Note: the PDK is modified. The flow below ran on ASAP7 with modified .lib files, in which the cells' delays, pin capacitances and power were randomly rescaled. The results are therefore not those of the original ASAP7. The other PDK files (.lef, .gds, wire RC) are unchanged.

$ cat src/rtl/commutator_pkg.sv
// Shared constants and FSM state encoding for the commutator route controller.
package commutator_pkg;

    localparam int NUM_IN_DEF  = 5;
    localparam int NUM_OUT_DEF = 3;
    localparam int SEL_W_DEF   = 3;

    typedef logic [0:0] state_t;

    localparam state_t ST_IDLE = 1'b0;
    localparam state_t ST_RUN  = 1'b1;

endpackage

$ cat src/rtl/commutator_ctrl_route_seq.sv
// Dwell/index sequencer: walks route-table entries 0..len, holding each for max(dwell,1) cycles.
module route_seq
    import commutator_pkg::*;
#(
    parameter int DEPTH   = 8,
    parameter int DWELL_W = 8,
    parameter int IDX_W   = 3
) (
    input  logic               clk,
    input  logic               rst_n,
    input  logic               start,
    input  logic               stop,
    input  logic [IDX_W-1:0]   len,
    input  logic [DWELL_W-1:0] dwell,
    output logic               busy,
    output logic               ctl_valid,
    output logic [IDX_W-1:0]   idx,
    output logic               load_en,
    output logic [IDX_W-1:0]   load_idx
);

    state_t             state_q, state_d;
    logic [IDX_W-1:0]   idx_q, idx_d;
    logic [IDX_W-1:0]   len_q, len_d;
    logic [DWELL_W-1:0] dwell_q, dwell_d;
    logic [DWELL_W-1:0] cnt_q, cnt_d;
    logic               valid_q, valid_d;

    always_comb begin
        state_d  = state_q;
        idx_d    = idx_q;
        len_d    = len_q;
        dwell_d  = dwell_q;
        cnt_d    = cnt_q;
        valid_d  = valid_q;
        load_en  = 1'b0;
        load_idx = idx_q;
        case (state_q)
            ST_IDLE: begin
                if (start && !stop) begin
                    state_d  = ST_RUN;
                    len_d    = (32'(len) > 32'(DEPTH - 1)) ? IDX_W'(DEPTH - 1) : len;
                    dwell_d  = (dwell == '0) ? DWELL_W'(1) : dwell;
                    cnt_d    = '0;
                    idx_d    = '0;
                    valid_d  = 1'b1;
                    load_en  = 1'b1;
                    load_idx = '0;
                end
            end
            ST_RUN: begin
                if (stop) begin
                    state_d = ST_IDLE;
                    valid_d = 1'b0;
                    cnt_d   = '0;
                end else if (cnt_q == dwell_q - DWELL_W'(1)) begin
                    cnt_d    = '0;
                    idx_d    = (idx_q == len_q) ? '0 : idx_q + IDX_W'(1);
                    load_en  = 1'b1;
                    load_idx = idx_d;
                end else begin
                    cnt_d = cnt_q + DWELL_W'(1);
                end
            end
            default: begin
                state_d = ST_IDLE;
                valid_d = 1'b0;
            end
        endcase
    end

    always_ff @(posedge clk) begin
        if (!rst_n) begin
            state_q <= ST_IDLE;
            idx_q   <= '0;
            len_q   <= '0;
            dwell_q <= '0;
            cnt_q   <= '0;
            valid_q <= 1'b0;
        end else begin
            state_q <= state_d;
            idx_q   <= idx_d;
            len_q   <= len_d;
            dwell_q <= dwell_d;
            cnt_q   <= cnt_d;
            valid_q <= valid_d;
        end
    end

    assign busy      = (state_q == ST_RUN);
    assign ctl_valid = valid_q;
    assign idx       = idx_q;

endmodule

$ cat src/rtl/commutator_ctrl.sv
// Route-table commutator controller: checked table writes plus a sequenced, registered control word.
module commutator_ctrl
    import commutator_pkg::*;
#(
    parameter int NUM_IN  = NUM_IN_DEF,
    parameter int NUM_OUT = NUM_OUT_DEF,
    parameter int SEL_W   = SEL_W_DEF,
    parameter int DEPTH   = 8,
    parameter int DWELL_W = 8
) (
    input  logic                       clk,
    input  logic                       rst_n,
    input  logic                       wr_valid,
    output logic                       wr_ready,
    input  logic [$clog2(DEPTH)-1:0]   wr_addr,
    input  logic [NUM_OUT*SEL_W-1:0]   wr_data,
    output logic                       wr_err,
    input  logic                       start,
    input  logic                       stop,
    input  logic [$clog2(DEPTH)-1:0]   len,
    input  logic [DWELL_W-1:0]         dwell,
    output logic [NUM_OUT*SEL_W-1:0]   control,
    output logic                       ctl_valid,
    output logic [$clog2(DEPTH)-1:0]   idx,
    output logic                       busy
);

    localparam int IDX_W  = $clog2(DEPTH);
    localparam int DATA_W = NUM_OUT * SEL_W;

    logic [DATA_W-1:0] table_q [DEPTH];
    logic [DATA_W-1:0] table_d [DEPTH];
    logic [DATA_W-1:0] control_q, control_d;
    logic              err_q, err_d;
    logic              wr_acc, field_bad;
    logic              load_en;
    logic [IDX_W-1:0]  load_idx;

    route_seq #(
        .DEPTH   (DEPTH),
        .DWELL_W (DWELL_W),
        .IDX_W   (IDX_W)
    ) u_seq (
        .clk       (clk),
        .rst_n     (rst_n),
        .start     (start),
        .stop      (stop),
        .len       (len),
        .dwell     (dwell),
        .busy      (busy),
        .ctl_valid (ctl_valid),
        .idx       (idx),
        .load_en   (load_en),
        .load_idx  (load_idx)
    );

    assign wr_ready = !busy;
    assign wr_acc   = wr_valid && wr_ready;

    // control loads from the post-write table so a write coincident with start is visible.
    always_comb begin
        field_bad = 1'b0;
        for (int unsigned k = 0; k < NUM_OUT; k++) begin
            if (32'(wr_data[k*SEL_W +: SEL_W]) >= 32'(NUM_IN)) field_bad = 1'b1;
        end
        table_d = table_q;
        if (wr_acc && !field_bad) table_d[wr_addr] = wr_data;
        err_d     = wr_acc && field_bad;
        control_d = load_en ? table_d[load_idx] : control_q;
    end

    always_ff @(posedge clk) begin
        if (!rst_n) begin
            for (int unsigned i = 0; i < DEPTH; i++) table_q[i] <= '0;
            control_q <= '0;
            err_q     <= 1'b0;
        end else begin
            table_q   <= table_d;
            control_q <= control_d;
            err_q     <= err_d;
        end
    end

    assign control = control_q;
    assign wr_err  = err_q;

endmodule

$ cat config.mk
export PLATFORM = asap7
export DESIGN_NAME = commutator_ctrl
export DESIGN_NICKNAME = d
export VERILOG_FILES = /design/src/rtl/commutator_pkg.sv /design/src/rtl/commutator_ctrl_route_seq.sv /design/src/rtl/commutator_ctrl.sv
export SDC_FILE = /design/constraint.sdc
export NUM_CORES = 1
export LEC_CHECK = 0
export ABC_AREA = 1
export BUFFER_PORTS_ARGS = -buffer_cell BUFx2_ASAP7_75t_R
export CORE_MARGIN = 1.2
export CORE_UTILIZATION = 45
export CORNER = TC
export CTS_BUF_LIST = BUFx8_ASAP7_75t_R
export CTS_CLUSTER_SIZE = 28
export DETAILED_ROUTE_END_ITERATION = 8
export PLACE_DENSITY_LB_ADDON = 0.05
export SYNTH_ARGS = -nofsm -noshare
export SYNTH_HDL_FRONTEND = slang
export SYNTH_HIERARCHICAL = 1
export SYNTH_MINIMUM_KEEP_SIZE = 0
export SYNTH_SLANG_ARGS = --single-unit
export TC_NLDM_LIB_FILES = /design/modified/asap7sc7p5t_AO_RVT_TT_nldm_211120.lib /design/modified/asap7sc7p5t_INVBUF_RVT_TT_nldm_220122.lib /design/modified/asap7sc7p5t_OA_RVT_TT_nldm_211120.lib /design/modified/asap7sc7p5t_SIMPLE_RVT_TT_nldm_211120.lib /design/modified/asap7sc7p5t_SEQ_RVT_TT_nldm_220123.lib
$ cat constraint.sdc
# times in ps, capacitances in fF
create_clock -name clk -period 1040 [get_ports clk]
set_clock_uncertainty 5 [all_clocks]
set_input_delay 52 -clock clk [delete_from_list [all_inputs] [get_ports clk]]
set_output_delay 52 -clock clk [all_outputs]
set_load 1 [all_outputs]
$ cat asap7_excerpts/config.mk
# From asap7/config.mk (excerpt)
# The design's config.mk overrides what is set with ?=.
export DONT_USE_CELLS          = *x1p*_ASAP7* *xp*_ASAP7*
export DONT_USE_CELLS          += SDF* ICG*
export IO_PLACER_H             ?= M4
export IO_PLACER_V             ?= M5
export PLACE_DENSITY ?= 0.60
export MIN_ROUTING_LAYER       ?= M2
export MIN_CLK_ROUTING_LAYER   ?= M4
export MAX_ROUTING_LAYER       ?= M7
$ cat asap7_excerpts/tech.lef
# From asap7/lef/asap7_tech_1x_201209.lef (excerpt)
LAYER M1
  TYPE ROUTING ;
  DIRECTION VERTICAL ;
  PITCH 0.036 ;
  WIDTH 0.018 ;
END M1
LAYER M2
  TYPE ROUTING ;
  DIRECTION HORIZONTAL ;
  WIDTH 0.018 ;
  PITCH 0.045 0.036 ;
END M2
LAYER M3
  TYPE ROUTING ;
  DIRECTION VERTICAL ;
  PITCH 0.036 ;
  WIDTH 0.018 ;
END M3
LAYER M4
  TYPE ROUTING ;
  DIRECTION HORIZONTAL ;
  PITCH 0.048 ;
  WIDTH 0.024 ;
END M4
LAYER M5
  TYPE ROUTING ;
  DIRECTION VERTICAL ;
  PITCH 0.048 ;
  WIDTH 0.024 ;
END M5
LAYER M6
  TYPE ROUTING ;
  DIRECTION HORIZONTAL ;
  PITCH 0.064 ;
  WIDTH 0.032 ;
END M6
LAYER M7
  TYPE ROUTING ;
  DIRECTION VERTICAL ;
  PITCH 0.064 ;
  WIDTH 0.032 ;
  TYPE ROUTING ;
  DIRECTION VERTICAL ;
END M7
# From asap7/lef/asap7sc7p5t_28_R_1x_220121a.lef (excerpt)
SITE asap7sc7p5t
  CLASS CORE ;
  SIZE 0.054 BY 0.270 ;
END asap7sc7p5t
$ cat asap7_excerpts/setRC.tcl
# From asap7/setRC.tcl (excerpt)
# Resistance in kohm and capacitance in fF, per um of wire. Final timing uses extracted values instead.
set_layer_rc -layer M2 -resistance 4.62311E-02 -capacitance 1.84542E-01
set_layer_rc -layer M3 -resistance 3.63251E-02 -capacitance 1.53955E-01
set_layer_rc -layer M4 -resistance 2.03083E-02 -capacitance 1.89434E-01
set_layer_rc -layer M5 -resistance 1.93005E-02 -capacitance 1.71593E-01
set_layer_rc -layer M6 -resistance 1.18619E-02 -capacitance 1.76146E-01
set_layer_rc -layer M7 -resistance 1.25311E-02 -capacitance 1.47030E-01
set_wire_rc -signal -resistance 3.23151E-02 -capacitance 1.73323E-01
set_wire_rc -clock -resistance 5.13971E-02 -capacitance 1.44549E-01
$ cat asap7_excerpts/modified/cells.lib
/* modified .lib (not the original values) */
/* Excerpt of the modified library that the flow read. Cells: for some kinds of gate, the type with
   the most instances after synthesis (run 1). It also covers part of the worst setup path after
   layout (run 1). Some of that path's arcs have their delay table, with only the index points near
   the path's slews and loads. Of an arc's conditions, only those that set its delay on the path are
   kept. The other tables are samples, cut to their first index points. All files have the units and
   conditions of the first. Other cells, attributes and tables are omitted. */
/* /design/modified/asap7sc7p5t_AO_RVT_TT_nldm_211120.lib (modified) */
library (asap7sc7p5t_AO_RVT_TT_nldm_211120) {
  delay_model : table_lookup;
  capacitive_load_unit (1,ff);
  leakage_power_unit : "1pW";
  time_unit : "1ps";
  voltage_unit : "1V";
  nom_voltage : 0.7;
  lu_table_template (delay_template_7x7_x1) {
    variable_1 : input_net_transition;
    variable_2 : total_output_net_capacitance;
  }
  cell (AOI21x1_ASAP7_75t_R) {
    area : 0.11664;
    leakage_power () {
      value : 143.464;
    }
    pin (Y) {
      direction : output;
      function : "(!A1 * !B) + (!A2 * !B)";
      timing () {
        related_pin : "B";
        timing_sense : negative_unate;
        timing_type : combinational;
        when : "(A1 * !A2)";
        cell_rise (delay_template_7x7_x1) {
          index_1 ("160, 320");
          index_2 ("0.72, 1.44");
          values ( \
            "36.939, 45.3103", \
            "48.276, 59.3371" \
          );
        }
      }
    }
    pin (A1) {
      direction : input;
      capacitance : 1.04577;
      rise_capacitance : 1.0329;
      fall_capacitance : 1.04577;
    }
    pin (A2) {
      direction : input;
      capacitance : 0.905492;
      rise_capacitance : 0.905492;
      fall_capacitance : 0.904717;
    }
    pin (B) {
      direction : input;
      capacitance : 1.06631;
      rise_capacitance : 1.06631;
      fall_capacitance : 1.06446;
    }
  }
}
/* /design/modified/asap7sc7p5t_INVBUF_RVT_TT_nldm_220122.lib (modified) */
library (asap7sc7p5t_INVBUF_RVT_TT_nldm_211120) {
  lu_table_template (delay_template_7x7_x1) {
    variable_1 : input_net_transition;
    variable_2 : total_output_net_capacitance;
  }
  power_lut_template (power_template_7x7_x1) {
    variable_1 : input_transition_time;
    variable_2 : total_output_net_capacitance;
  }
  cell (BUFx2_ASAP7_75t_R) {
    area : 0.0729;
    leakage_power () {
      value : 300.137;
    }
    pin (Y) {
      direction : output;
      function : "A";
      timing () {
        related_pin : "A";
        timing_sense : positive_unate;
        timing_type : combinational;
        cell_rise (delay_template_7x7_x1) {
          index_1 ("5, 10, 20");
          index_2 ("1.44, 2.88");
          values ( \
            "19.5386, 23.364", \
            "21.5895, 25.3346", \
            "25.3168, 29.0871" \
          );
        }
      }
    }
    pin (A) {
      direction : input;
      capacitance : 0.42208;
      rise_capacitance : 0.42208;
      fall_capacitance : 0.422042;
    }
  }
  cell (INVx1_ASAP7_75t_R) {
    area : 0.04374;
    leakage_power () {
      value : 71.1107;
    }
    pin (Y) {
      direction : output;
      function : "!A";
      timing () {
        related_pin : "A";
        timing_sense : negative_unate;
        timing_type : combinational;
        cell_rise (delay_template_7x7_x1) {
          index_1 ("5, 10, 20, 40");
          index_2 ("0.72, 1.44");
          values ( \
            "7.87415, 11.219", \
            "9.91727, 13.2421", \
            "13.2162, 17.4062", \
            "17.8865, 23.5964" \
          );
        }
      }
      internal_power () {
        related_pin : "A";
        rise_power (power_template_7x7_x1) {
          index_1 ("5, 10");
          index_2 ("0.72, 1.44, 2.88");
          values ( \
            "0.065651, 0.0673688, 0.0685292", \
            "0.062768, 0.0643885, 0.0648848" \
          );
        }
      }
    }
    pin (A) {
      direction : input;
      capacitance : 0.440149;
      rise_capacitance : 0.440149;
      fall_capacitance : 0.439949;
    }
  }
}
/* /design/modified/asap7sc7p5t_OA_RVT_TT_nldm_211120.lib (modified) */
library (asap7sc7p5t_OA_RVT_TT_nldm_211120) {
  lu_table_template (delay_template_7x7_x1) {
    variable_1 : input_net_transition;
    variable_2 : total_output_net_capacitance;
  }
  power_lut_template (power_template_7x7_x1) {
    variable_1 : input_transition_time;
    variable_2 : total_output_net_capacitance;
  }
  cell (OAI21x1_ASAP7_75t_R) {
    area : 0.11664;
    leakage_power () {
      value : 218.533;
    }
    pin (Y) {
      direction : output;
      function : "(!A1 * !A2) + (!B)";
      timing () {
        related_pin : "A2";
        timing_sense : negative_unate;
        timing_type : combinational;
        cell_fall (delay_template_7x7_x1) {
          index_1 ("10, 20, 40");
          index_2 ("0.72, 1.44");
          values ( \
            "6.77128, 8.33085", \
            "8.22813, 9.98859", \
            "10.406, 12.5326" \
          );
        }
      }
      timing () {
        related_pin : "B";
        timing_sense : negative_unate;
        timing_type : combinational;
        when : "(!A1 * A2)";
        cell_fall (delay_template_7x7_x1) {
          index_1 ("5, 10, 20");
          index_2 ("1.44, 2.88, 5.76");
          values ( \
            "7.69223, 10.7831, 16.8835", \
            "8.79305, 11.9153, 18.0738", \
            "11.1047, 14.336, 20.3985" \
          );
        }
      }
      internal_power () {
        related_pin : "B";
        when : "(!A1 * A2)";
        rise_power (power_template_7x7_x1) {
          index_1 ("5, 10, 20");
          index_2 ("0.72, 1.44");
          values ( \
            "0.251612, 0.254314", \
            "0.244283, 0.249177", \
            "0.241098, 0.242528" \
          );
        }
      }
    }
    pin (A1) {
      direction : input;
      capacitance : 1.01228;
      rise_capacitance : 1.01228;
      fall_capacitance : 0.998316;
    }
    pin (A2) {
      direction : input;
      capacitance : 0.866772;
      rise_capacitance : 0.866772;
      fall_capacitance : 0.866704;
    }
    pin (B) {
      direction : input;
      capacitance : 1.13813;
      rise_capacitance : 1.13618;
      fall_capacitance : 1.13813;
    }
  }
}
/* /design/modified/asap7sc7p5t_SIMPLE_RVT_TT_nldm_211120.lib (modified) */
library (asap7sc7p5t_SIMPLE_RVT_TT_nldm_211120) {
  lu_table_template (delay_template_7x7_x1) {
    variable_1 : input_net_transition;
    variable_2 : total_output_net_capacitance;
  }
  cell (AND2x2_ASAP7_75t_R) {
    area : 0.08748;
    leakage_power () {
      value : 275.606;
    }
    pin (Y) {
      direction : output;
      function : "(A * B)";
    }
    pin (A) {
      direction : input;
      capacitance : 0.357661;
      rise_capacitance : 0.357661;
      fall_capacitance : 0.347876;
    }
    pin (B) {
      direction : input;
      capacitance : 0.389478;
      rise_capacitance : 0.389258;
      fall_capacitance : 0.389478;
    }
  }
  cell (AND4x2_ASAP7_75t_R) {
    area : 0.11664;
    pin (Y) {
      direction : output;
      function : "(A * B * C * D)";
      timing () {
        related_pin : "D";
        timing_sense : positive_unate;
        timing_type : combinational;
        cell_rise (delay_template_7x7_x1) {
          index_1 ("10, 20");
          index_2 ("1.44, 2.88, 5.76");
          values ( \
            "26.1261, 29.4838, 34.9267", \
            "27.2475, 30.6126, 36.0582" \
          );
        }
      }
    }
    pin (A) {
      direction : input;
      capacitance : 0.439635;
      rise_capacitance : 0.438919;
      fall_capacitance : 0.439635;
    }
    pin (B) {
      direction : input;
      capacitance : 0.407855;
      rise_capacitance : 0.407855;
      fall_capacitance : 0.399764;
    }
    pin (C) {
      direction : input;
      capacitance : 0.406025;
      rise_capacitance : 0.406025;
      fall_capacitance : 0.396961;
    }
    pin (D) {
      direction : input;
      capacitance : 0.418704;
      rise_capacitance : 0.418704;
      fall_capacitance : 0.409315;
    }
  }
  cell (NAND2x1_ASAP7_75t_R) {
    area : 0.08748;
    leakage_power () {
      value : 96.7096;
    }
    pin (Y) {
      direction : output;
      function : "(!A) + (!B)";
      timing () {
        related_pin : "A";
        timing_sense : negative_unate;
        timing_type : combinational;
        cell_rise (delay_template_7x7_x1) {
          index_1 ("5, 10, 20");
          index_2 ("0.72, 1.44");
          values ( \
            "12.1412, 15.6093", \
            "14.1482, 17.7302", \
            "18.4283, 21.9428" \
          );
        }
      }
    }
    pin (A) {
      direction : input;
      capacitance : 0.841656;
      rise_capacitance : 0.841656;
      fall_capacitance : 0.810875;
    }
    pin (B) {
      direction : input;
      capacitance : 0.841781;
      rise_capacitance : 0.840517;
      fall_capacitance : 0.841781;
    }
  }
  cell (NOR2x1_ASAP7_75t_R) {
    area : 0.08748;
    leakage_power () {
      value : 146.072;
    }
    pin (Y) {
      direction : output;
      function : "(!A * !B)";
      timing () {
        related_pin : "A";
        timing_sense : negative_unate;
        timing_type : combinational;
        cell_rise (delay_template_7x7_x1) {
          index_1 ("5, 10, 20");
          index_2 ("0.72, 1.44, 2.88");
          values ( \
            "12.155, 15.8294, 23.068", \
            "14.1242, 17.8276, 25.1039", \
            "17.2507, 21.3716, 28.687" \
          );
        }
      }
    }
    pin (A) {
      direction : input;
      capacitance : 0.801088;
      rise_capacitance : 0.770994;
      fall_capacitance : 0.801088;
    }
    pin (B) {
      direction : input;
      capacitance : 0.813744;
      rise_capacitance : 0.813744;
      fall_capacitance : 0.811768;
    }
  }
  cell (OR2x2_ASAP7_75t_R) {
    area : 0.08748;
    leakage_power () {
      value : 213.264;
    }
    pin (Y) {
      direction : output;
      function : "(A) + (B)";
      timing () {
        related_pin : "A";
        timing_sense : positive_unate;
        timing_type : combinational;
        cell_rise (delay_template_7x7_x1) {
          index_1 ("5, 10");
          index_2 ("1.44, 2.88");
          values ( \
            "21.6805, 25.6338", \
            "23.7478, 27.7197" \
          );
        }
      }
    }
    pin (A) {
      direction : input;
      capacitance : 0.50165;
      rise_capacitance : 0.490503;
      fall_capacitance : 0.50165;
    }
    pin (B) {
      direction : input;
      capacitance : 0.515556;
      rise_capacitance : 0.515556;
      fall_capacitance : 0.514363;
    }
  }
  cell (XOR2x1_ASAP7_75t_R) {
    area : 0.17496;
    pin (Y) {
      direction : output;
      function : "(A * !B) + (!A * B)";
      timing () {
        related_pin : "B";
        timing_sense : positive_unate;
        timing_type : combinational;
        when : "!A";
        cell_rise (delay_template_7x7_x1) {
          index_1 ("20, 40");
          index_2 ("1.44, 2.88, 5.76");
          values ( \
            "30.2772, 37.0992, 50.4127", \
            "35.3338, 42.1043, 55.5913" \
          );
        }
      }
    }
    pin (A) {
      direction : input;
      capacitance : 1.13925;
      rise_capacitance : 1.13925;
      fall_capacitance : 1.12709;
    }
    pin (B) {
      direction : input;
      capacitance : 1.14194;
      rise_capacitance : 1.14194;
      fall_capacitance : 1.1106;
    }
  }
  cell (XOR2x2_ASAP7_75t_R) {
    area : 0.16038;
    leakage_power () {
      value : 392.444;
    }
    pin (Y) {
      direction : output;
      function : "(A * !B) + (!A * B)";
    }
    pin (A) {
      direction : input;
      capacitance : 0.690628;
      rise_capacitance : 0.62936;
      fall_capacitance : 0.690628;
    }
    pin (B) {
      direction : input;
      capacitance : 0.729023;
      rise_capacitance : 0.729023;
      fall_capacitance : 0.723253;
    }
  }
}
/* /design/modified/asap7sc7p5t_SEQ_RVT_TT_nldm_220123.lib (modified) */
library (asap7sc7p5t_SEQ_RVT_TT_nldm_220123) {
  lu_table_template (delay_template_7x7) {
    variable_1 : input_net_transition;
    variable_2 : total_output_net_capacitance;
  }
  power_lut_template (passive_power_template_7x1) {
    variable_1 : input_transition_time;
  }
  cell (DFFHQNx1_ASAP7_75t_R) {
    area : 0.2916;
    leakage_power () {
      value : 381.363;
    }
    pin (QN) {
      direction : output;
      function : "IQN";
      timing () {
        related_pin : "CLK";
        timing_sense : non_unate;
        timing_type : rising_edge;
        cell_rise (delay_template_7x7) {
          index_1 ("20, 40, 80");
          index_2 ("1.44, 2.88");
          values ( \
            "49.9395, 56.9242", \
            "54.6941, 61.6839", \
            "61.2308, 68.2248" \
          );
        }
      }
    }
    pin (CLK) {
      direction : input;
      capacitance : 0.446252;
      rise_capacitance : 0.445999;
      fall_capacitance : 0.446252;
      internal_power () {
        when : "(!D * !QN)";
        fall_power (passive_power_template_7x1) {
          index_1 ("5, 10, 20");
          values ( \
            "0.401686, 0.399284, 0.395154" \
          );
        }
      }
    }
    pin (D) {
      direction : input;
      capacitance : 0.525293;
      rise_capacitance : 0.525293;
      fall_capacitance : 0.522364;
    }
    ff (IQN,IQNN) {
      clocked_on : "CLK";
      next_state : "!D";
    }
  }
}
The following results are with the modified .lib, not the original.
Cells and area after synthesis (run 1), for the excerpt's cell types
- instances and area (cell type ; number ; area (um2)):
    OAI21x1 ; 353 ; 41.174
    INVx1 ; 205 ; 8.967
    DFFHQNx1 ; 106 ; 30.910
    AND2x2 ; 67 ; 5.861
    NOR2x1 ; 59 ; 5.161
    AOI21x1 ; 31 ; 3.616
    BUFx2 ; 26 ; 1.895
    NAND2x1 ; 14 ; 1.225
    OR2x2 ; 14 ; 1.225
    XOR2x2 ; 4 ; 0.642
    XOR2x1 ; 2 ; 0.350
    AND4x2 ; 1 ; 0.117
    other types (25) ; 201 ; 20.062
    total ; 1083 ; 121.204

Cell delays on the worst setup path of the routed design (run 1)
Extracted parasitics: loads include the wires, and delays are computed at the effective capacitance, not at the whole load.
- path type: reg2reg
- launch clock arrival: 62.3 ps
- arc by arc (cell type ; timing arc ; transitions ; wire delay to the input (ps) ; input slew (ps) ; load (fF) ; cell delay (ps)):
    DFFHQNx1 ; CLK->QN ; rise->rise ; 0.0 ; 21.6 ; 2.71 ; 56.4
    XOR2x1 ; B->Y ; rise->rise ; 0.2 ; 31.7 ; 3.22 ; 41.5
    INVx2 ; A->Y ; rise->fall ; 0.2 ; 44.6 ; 1.71 ; 15.9
    AND2x2 ; B->Y ; fall->fall ; 0.1 ; 17.9 ; 0.90 ; 15.9
    OAI21x1 ; A2->Y ; fall->rise ; 0.1 ; 5.8 ; 1.22 ; 9.2
    OAI21x1 ; B->Y ; rise->fall ; 0.1 ; 13.3 ; 1.69 ; 10.0
    INVx1 ; A->Y ; fall->rise ; 0.2 ; 12.6 ; 0.99 ; 12.1
    AND4x2 ; D->Y ; rise->rise ; 0.1 ; 14.3 ; 2.61 ; 29.2
    OAI21x1 ; A2->Y ; rise->fall ; 0.2 ; 15.9 ; 0.94 ; 8.1
    OAI21x1 ; A2->Y ; fall->rise ; 0.1 ; 12.8 ; 19.27 ; 56.5
    INVx2 ; A->Y ; rise->fall ; 10.5 ; 141.3 ; 44.24 ; 133.2
    AOI21x1 ; B->Y ; fall->rise ; 19.8 ; 222.1 ; 1.07 ; 45.9
    OAI21x1 ; A1->Y ; rise->fall ; 0.0 ; 55.7 ; 0.99 ; 11.5
    OAI21x1 ; A2->Y ; fall->rise ; 0.1 ; 18.0 ; 1.08 ; 11.2
    OAI21x1 ; A1->Y ; rise->fall ; 0.1 ; 23.4 ; 0.88 ; 8.5
    INVx2 ; A->Y ; fall->rise ; 0.1 ; 9.4 ; 0.59 ; 7.2
- data arrival time: 566.6 ps
- data required time: 1087.0 ps
- slack: 520.4 ps

The following results are with the modified .lib, not the original.
==> impl_metrics.json, run 1 <==
{
  "status": "complete, no violations",
  "worstReg2RegStart": "u_seq/cnt_q[7]",
  "rrSetupSlack_ps": 520,
  "viasPerCell": 7.125,
  "cts_buffer_depth": 2,
  "grt_pass1_wl_mm": 4.272,
  "core_area_um2": 265.1,
  "ant_nets": 0,
  "die_y_um": 18.81,
  "tns_ps": 0,
  "critPathMaxStageDelay_ps": 133,
  "startpoint": "u_seq/cnt_q[7]",
  "postCtsSetupBuffers": 0,
  "cp_slowest_cell": "INVx2",
  "start_util_pct": 45.73,
  "wl_mm": 2.746,
  "synth_seq_cells": 106,
  "io_pins": 44,
  "worstMarginPinSlew_ps": 257.4,
  "syn_inst": 1083,
  "worstHoldEndpoint": "u_seq/idx[1]",
  "grt_pass1_vias": 7743,
  "regToRegEndpoint": "control[8]",
  "wl_per_cell_um": 2.292,
  "crit_chain": "XOR2x1 > INVx2 > AND2x2 > OAI21x1 > OAI21x1 > INVx1 > AND4x2 > OAI21x1 > OAI21x1 > INVx2 > AOI21x1 > OAI21x1 > OAI21x1 > OAI21x1 > INVx2",
  "drv_cap": 0,
  "grt_overflow_total": 0,
  "syn-cell-area_um2": 121.2,
  "cp.required_ps": 1087,
  "synth.avg_cell_area_um2": 0.1119,
  "clock_latency_ps": 63,
  "fin_crit_sh_pct": 49.96,
  "ctsResizeCount": 0,
  "hp-class": "primary input to flop",
  "dpl.hpwl_mm": 1.883,
  "die_width_um": 18.81,
  "finalHoldViolCount": 0,
  "arrival_ps": 567,
  "p_total_mw": 0.2067,
  "drive_gt1_share_pct": 21.61,
  "powerDensity_nw_per_um2": 1678,
  "drt_first_pass_iters": 3,
  "cp_common_cell": "OAI21x1",
  "io_buffers": 43,
  "slew_headroom_pct": 19.56,
  "syn_nets": 1111,
  "seq_area_frac_synth_pct": 25.50,
  "area_growth_pct": 1.660,
  "yosys_warnings": 33,
  "crit_type": "flop to flop",
  "antenna_cells": 0,
  "rr_worst_depth": 15,
  "cts_hold_buf": 0,
  "maxSlewViolCount": 0,
  "num_rows": 60,
  "worstSetupEndpointType": "flop",
  "grtUsageTotal_pct": 9.434,
  "max-vdd-ir-drop_mv": 0.6231,
  "grt_max_degree": 67,
  "clk_pin_slew_ps": 22,
  "synth_cell_types": 37,
  "critPathLaunchType": "flop",
  "min_from": "stop",
  "rsz0062_at_grt": "no",
  "p_leak_nw": 190.5,
  "gp_congestion": 0.5489,
  "htreeDepth": 3,
  "dieArea_um2": 353.9,
  "fin_crit_ps": 519.6,
  "hold_depth": 3,
  "first_iter_violations": 96,
  "cts_root_buf": "BUFx8",
  "fmax_mhz": 1924,
  "path_max_fanout": 32,
  "clkSinkCount": 106,
  "cts_tree": "built",
  "drc_errors": 0,
  "final-setup-viol-count": 0,
  "vias": 8536,
  "final_nets": 1103,
  "cts_buffers": 9
}
[worst max path at each step]
stage                     depth (start not counted)          to
after floorplan                                  20  control[1]
after global placement                           15  control[6]
after detailed placement                         15  control[7]
after CTS                                        15  control[7]
after global routing                             15  control[7]
final                                            15  control[8]
[flip-flops by register name (all words and copies together), names as in the netlist]
signal,count
u_seq/len_q,3
wr_err,1
control,9
u_seq/busy,1
u_seq/cnt_q,8
table_q,72
u_seq/ctl_valid,1
u_seq/idx,3
u_seq/dwell_q,8
[placed cells by master, fill, tap and decap left out, types with 2 or more instances in the layout]
master and count:
NAND3x1 2, OA211x2 5, BUFx8 9, OR2x2 14, XOR2x1 2, OA21x2 20
OAI22x1 2, AOI21x1 31, NOR2x1 59, INVx3 5, AO21x1 18, DFFHQNx1 106
BUFx2 42, OAI21x1 353, AND3x1 48, AND4x1 2, BUFx3 7, AND2x2 67
INVx4 4, XOR2x2 4, NAND2x2 6, AND3x4 2, AND2x4 8, NAND2x1 14
INVx1 204, INVx2 36, OR3x1 2
[kinds of logic after synthesis]
logic type | after synthesis | synth area share, %
xor gates and xnor gates | 6 | 0.8180
DFF | 106 | 25.50
AOI/OAI and AO/OA | 431 | 40.86
and+or+nand+nor | 227 | 17.49
buffers and inverters | 313 | 15.33
[cell type report]
class / instances / area [um2]
Clock buffer: 9 / 1.575
Clock inverter: 5 / 0.3499
Fill cell: 1490 / 141.8
Inverter: 245 / 11.49
Multi-Input combinational cell: 664 / 71.72
Sequential cell: 106 / 30.91
Tap cell: 120 / 3.499
Timing Repair Buffer: 49 / 3.674
[critical path, delay by kind of cell (launching register included)]
| family | cells | cell delay [ps] |
|---|---|---|
| buf+inv | 4 | 168 |
| compound gates | 8 | 161 |
| flops | 1 | 56 |
| simple gates | 2 | 45 |
| xor+xnor | 1 | 41 |
[power by group]
| group | internal [mW] | switching [mW] |
|---|---|---|
| Sequential | 0.0874 | 0.00255 |
| Clock | 0.0287 | 0.0396 |
| Combinational | 0.0137 | 0.0346 |
| Total | 0.130 | 0.0768 |
[cell usage after synthesis]
cell type	number	share of area [%]
OAI21x1	353	34
INVx1	205	7.4
DFFHQNx1	106	26
AND2x2	67	4.8
NOR2x1	59	4.3
AND3x1	48	3.5
INVx2	32	1.5
AOI21x1	31	3.0
BUFx2	26	1.6
OA21x2	20	1.7
AO21x1	18	1.3
BUFx3	15	1.1
NAND2x1	14	1.0
OR2x2	14	1.0
BUFx6f	12	1.4
AND2x4	8	0.96
NAND2x2	6	0.72
BUFx5	5	0.48
INVx3	5	0.30
OA211x2	5	0.48
BUFx4f	4	0.38
XOR2x2	4	0.53
BUFx12f	3	0.65
BUFx4	3	0.25
AND3x4	2	0.34
AND4x1	2	0.17
INVx4	2	0.14
NAND3x1	2	0.26
OAI22x1	2	0.24
OR3x1	2	0.14
XOR2x1	2	0.29
AND4x2	1	0.096
AND5x1	1	0.096
AO21x2	1	0.084
AO221x1	1	0.12
INVx5	1	0.084
NOR2x2	1	0.12
[metal layers]
layer  routed length (um)  track usage [%]  vias to the layer above
M6                      0                0                        0
M7                      0                0                        -
M5                     57            2.007                        0
M3                   1372            19.64                      292
M4                    124            1.208                       51
M2                   1192            22.66                     4772
M1                      -                -                     3421
[per-stage QoR]
step	cells	utilization (%)	setup WS, ps	hold WS (ps)	cell area, um2
3_3_place_gp	1184	45.76	541.2	47.90	121.3
6_report	1198	46.49	520.4	10.81	123.2
3_5_place_dp	1184	45.76	532.7	48.82	121.3
2_1_floorplan	1083	-	663.1	46.33	121.2
5_1_grt	1198	46.49	504.2	6.329	123.2
4_1_cts	1198	46.49	528.7	7.448	123.2
(Power assumes the default switching activity.)
==> inputs of run 2 (changes only) <==
Clock period 1040 ps to 455 ps, I/O delays scaled along.
The following results are with the modified .lib, not the original.
==> run 2 against run 1 <==
  * Critical path depth grew 3
  * Die area is the same
  * Count of clock-buffer cells in the layout is the same
  * Setup slack lost 450 ps
  * Worst hold slack lost 8.3 ps
  * Largest cell class unchanged
  * Flip-flop and latch count is the same
  * Core utilization grew 1.1 points
  * Cell area grew 2.4%
  * Clock power grew 140%
==> impl_metrics.json, run 2 (synthesis gave the netlist of run 1 again) <==
{
  "cp.required_ps": 503,
  "crit_chain": "AND2x4 > NOR2x2 > INVx2 > AND3x1 > OAI21x1 > INVx2 > AND2x4 > AND3x1 > AND3x1 > OAI21x1 > INVx2 > BUFx3 > OAI21x1 > INVx1 > OAI21x1 > OAI21x1 > OAI21x1 > INVx2",
  "drv_cap": 0,
  "clk_pin_slew_ps": 24,
  "fin_crit_ps": 384.5,
  "start_util_pct": 45.73,
  "ant_nets": 0,
  "post-route-cell-area_um2": 126.1,
  "crit_type": "flop to flop",
  "max-vdd-ir-drop_mv": 2.438,
  "wl_mm": 2.790,
  "clkSinkCount": 106,
  "final-setup-viol-count": 0,
  "internal_power_mw": 0.3013,
  "grt_pass1_wl_mm": 4.313,
  "antenna_cells": 0,
  "ctsResizeCount": 0,
  "vias": 8709,
  "maxSlewViolCount": 0,
  "wl_per_cell_um": 2.265,
  "gp_congestion": 0.5726,
  "cts_buffers": 9,
  "worstSetupEndpointType": "flop",
  "htreeDepth": 3,
  "core_area_um2": 265.1,
  "cts_buffer_depth": 2,
  "viasPerCell": 7.069,
  "p_clk_share_pct": 33.8,
  "critPathMaxStageDelay_ps": 64,
  "io_pins": 44,
  "grt_overflow_total": 0,
  "grt_max_degree": 60,
  "top_register": "table_q",
  "area_growth_pct": 4.077,
  "fmax_mhz": 2601,
  "switchingPower_mw": 0.1823,
  "layout_common_cells": "353 x OAI21x1, 204 x INVx1, 106 x DFFHQNx1, 67 x AND2x2, 65 x BUFx2",
  "dieArea_um2": 353.9,
  "worstMarginPinSlew_ps": 188.0,
  "first_iter_violations": 115,
  "status": "complete, no violations",
  "p_sw_share_pct": 37.68,
  "die_width_um": 18.81,
  "fin_util_pct": 47.59,
  "postCtsSetupBuffers": 0,
  "grtUsageTotal_pct": 9.492,
  "final_common_cell": "OAI21x1",
  "drt_first_pass_iters": 4,
  "hp-class": "primary input to flop",
  "p_leak_nw": 199.2,
  "rsz0062_at_grt": "no",
  "num_rows": 60,
  "critPathLaunchType": "flop",
  "dpl.hpwl_mm": 1.957,
  "placed_area_um2": 122.4,
  "slew_headroom_pct": 41.24,
  "io_buffers": 43,
  "die_y_um": 18.81,
  "cp_slowest_cell": "DFFHQNx1",
  "path_max_fanout": 13,
  "grt_pass1_vias": 7974,
  "fin_crit_sh_pct": 84.50,
  "path_buf_inv": 6,
  "cp_top_family": "buffers and inverters",
  "final_nets": 1135,
  "tns_ps": 0,
  "finalHoldViolCount": 0,
  "drive_gt1_share_pct": 24.01,
  "drc_errors": 0,
  "powerDensity_nw_per_um2": 3835,
  "p_comb_share_pct": 23.6,
  "seqPwrFrac_pct": 42.5,
  "clock_latency_ps": 64,
  "arrival_ps": 432,
  "cts_root_buf": "BUFx8",
  "cp_common_cell": "OAI21x1",
  "largest_reg_flops": 72,
  "cts_tree": "built"
}
[run 2: cell count changes in the layout (fill, tap and decap cells not counted), sizes merged]
cell	before	now
BUF	58	90
INV	250	252
[run 2: what timing repair did]
item | CTS | global route
endpoints found under the setup margin | 0 | 0
endpoints found under the hold margin | 18 | 2
hold buffers | 21 | 2
[run 2: worst paths after layout]
check | start | end | slack [ps] | cells past startpoint
worst max-delay path | u_seq/dwell_q[1] | control[2] | 71 | 18
worst min-delay path | start | u_seq/busy | 3 | 3
worst max register to register | u_seq/dwell_q[1] | control[2] | 71 | 18
worst min register to register | u_seq/dwell_q[7] | u_seq/dwell_q[7] | 48 | 1
[run 2: area by class of cell]
class	instances	area, um2
tap	120	3.499
sequential	106	30.91
fill	1505	138.9
clock buffer	9	1.575
timing repair buffer	81	6.430
clock inverter	7	0.5249
inverter	245	11.49
multi-input combinational	664	71.72
[run 2: metrics by stage]
stage                     setup WS [ps]  total power [mW]  std cells  hold slack, ps
after floorplan                   78.08            0.3118       1083           34.26
after global placement            79.98            0.3257       1193           47.83
after detailed placement          74.31            0.3257       1193           48.69
after CTS                         68.72            0.4861       1230          0.1653
after global routing              51.75            0.5007       1232          0.5403
final                             70.51            0.4838       1232           2.532
[run 2: per-layer routing]
layer	GRT usage [%]	routed length, um	vias to the layer above
M4	1.629	122	39
M3	19.77	1409	288
M7	0	0	-
M2	22.81	1217	4895
M5	1.594	40	0
M6	0	0	0
M1	-	-	3487
[run 2: power groups by stage]
stage,combinational [mW],sequential (mW),clock [mW]
2_1_floorplan,0.0994,0.212,0
3_3_place_gp,0.112,0.214,0
3_5_place_dp,0.112,0.214,0
4_1_cts,0.115,0.206,0.165
5_1_grt,0.121,0.206,0.173
6_report,0.114,0.206,0.164
[run 2: tightest hold or removal path: cells and delay by family]
kind / cells / cell delay [ps]
AO/OA/AOI/OAI: 1 / 23
buffers and inverters: 2 / 39
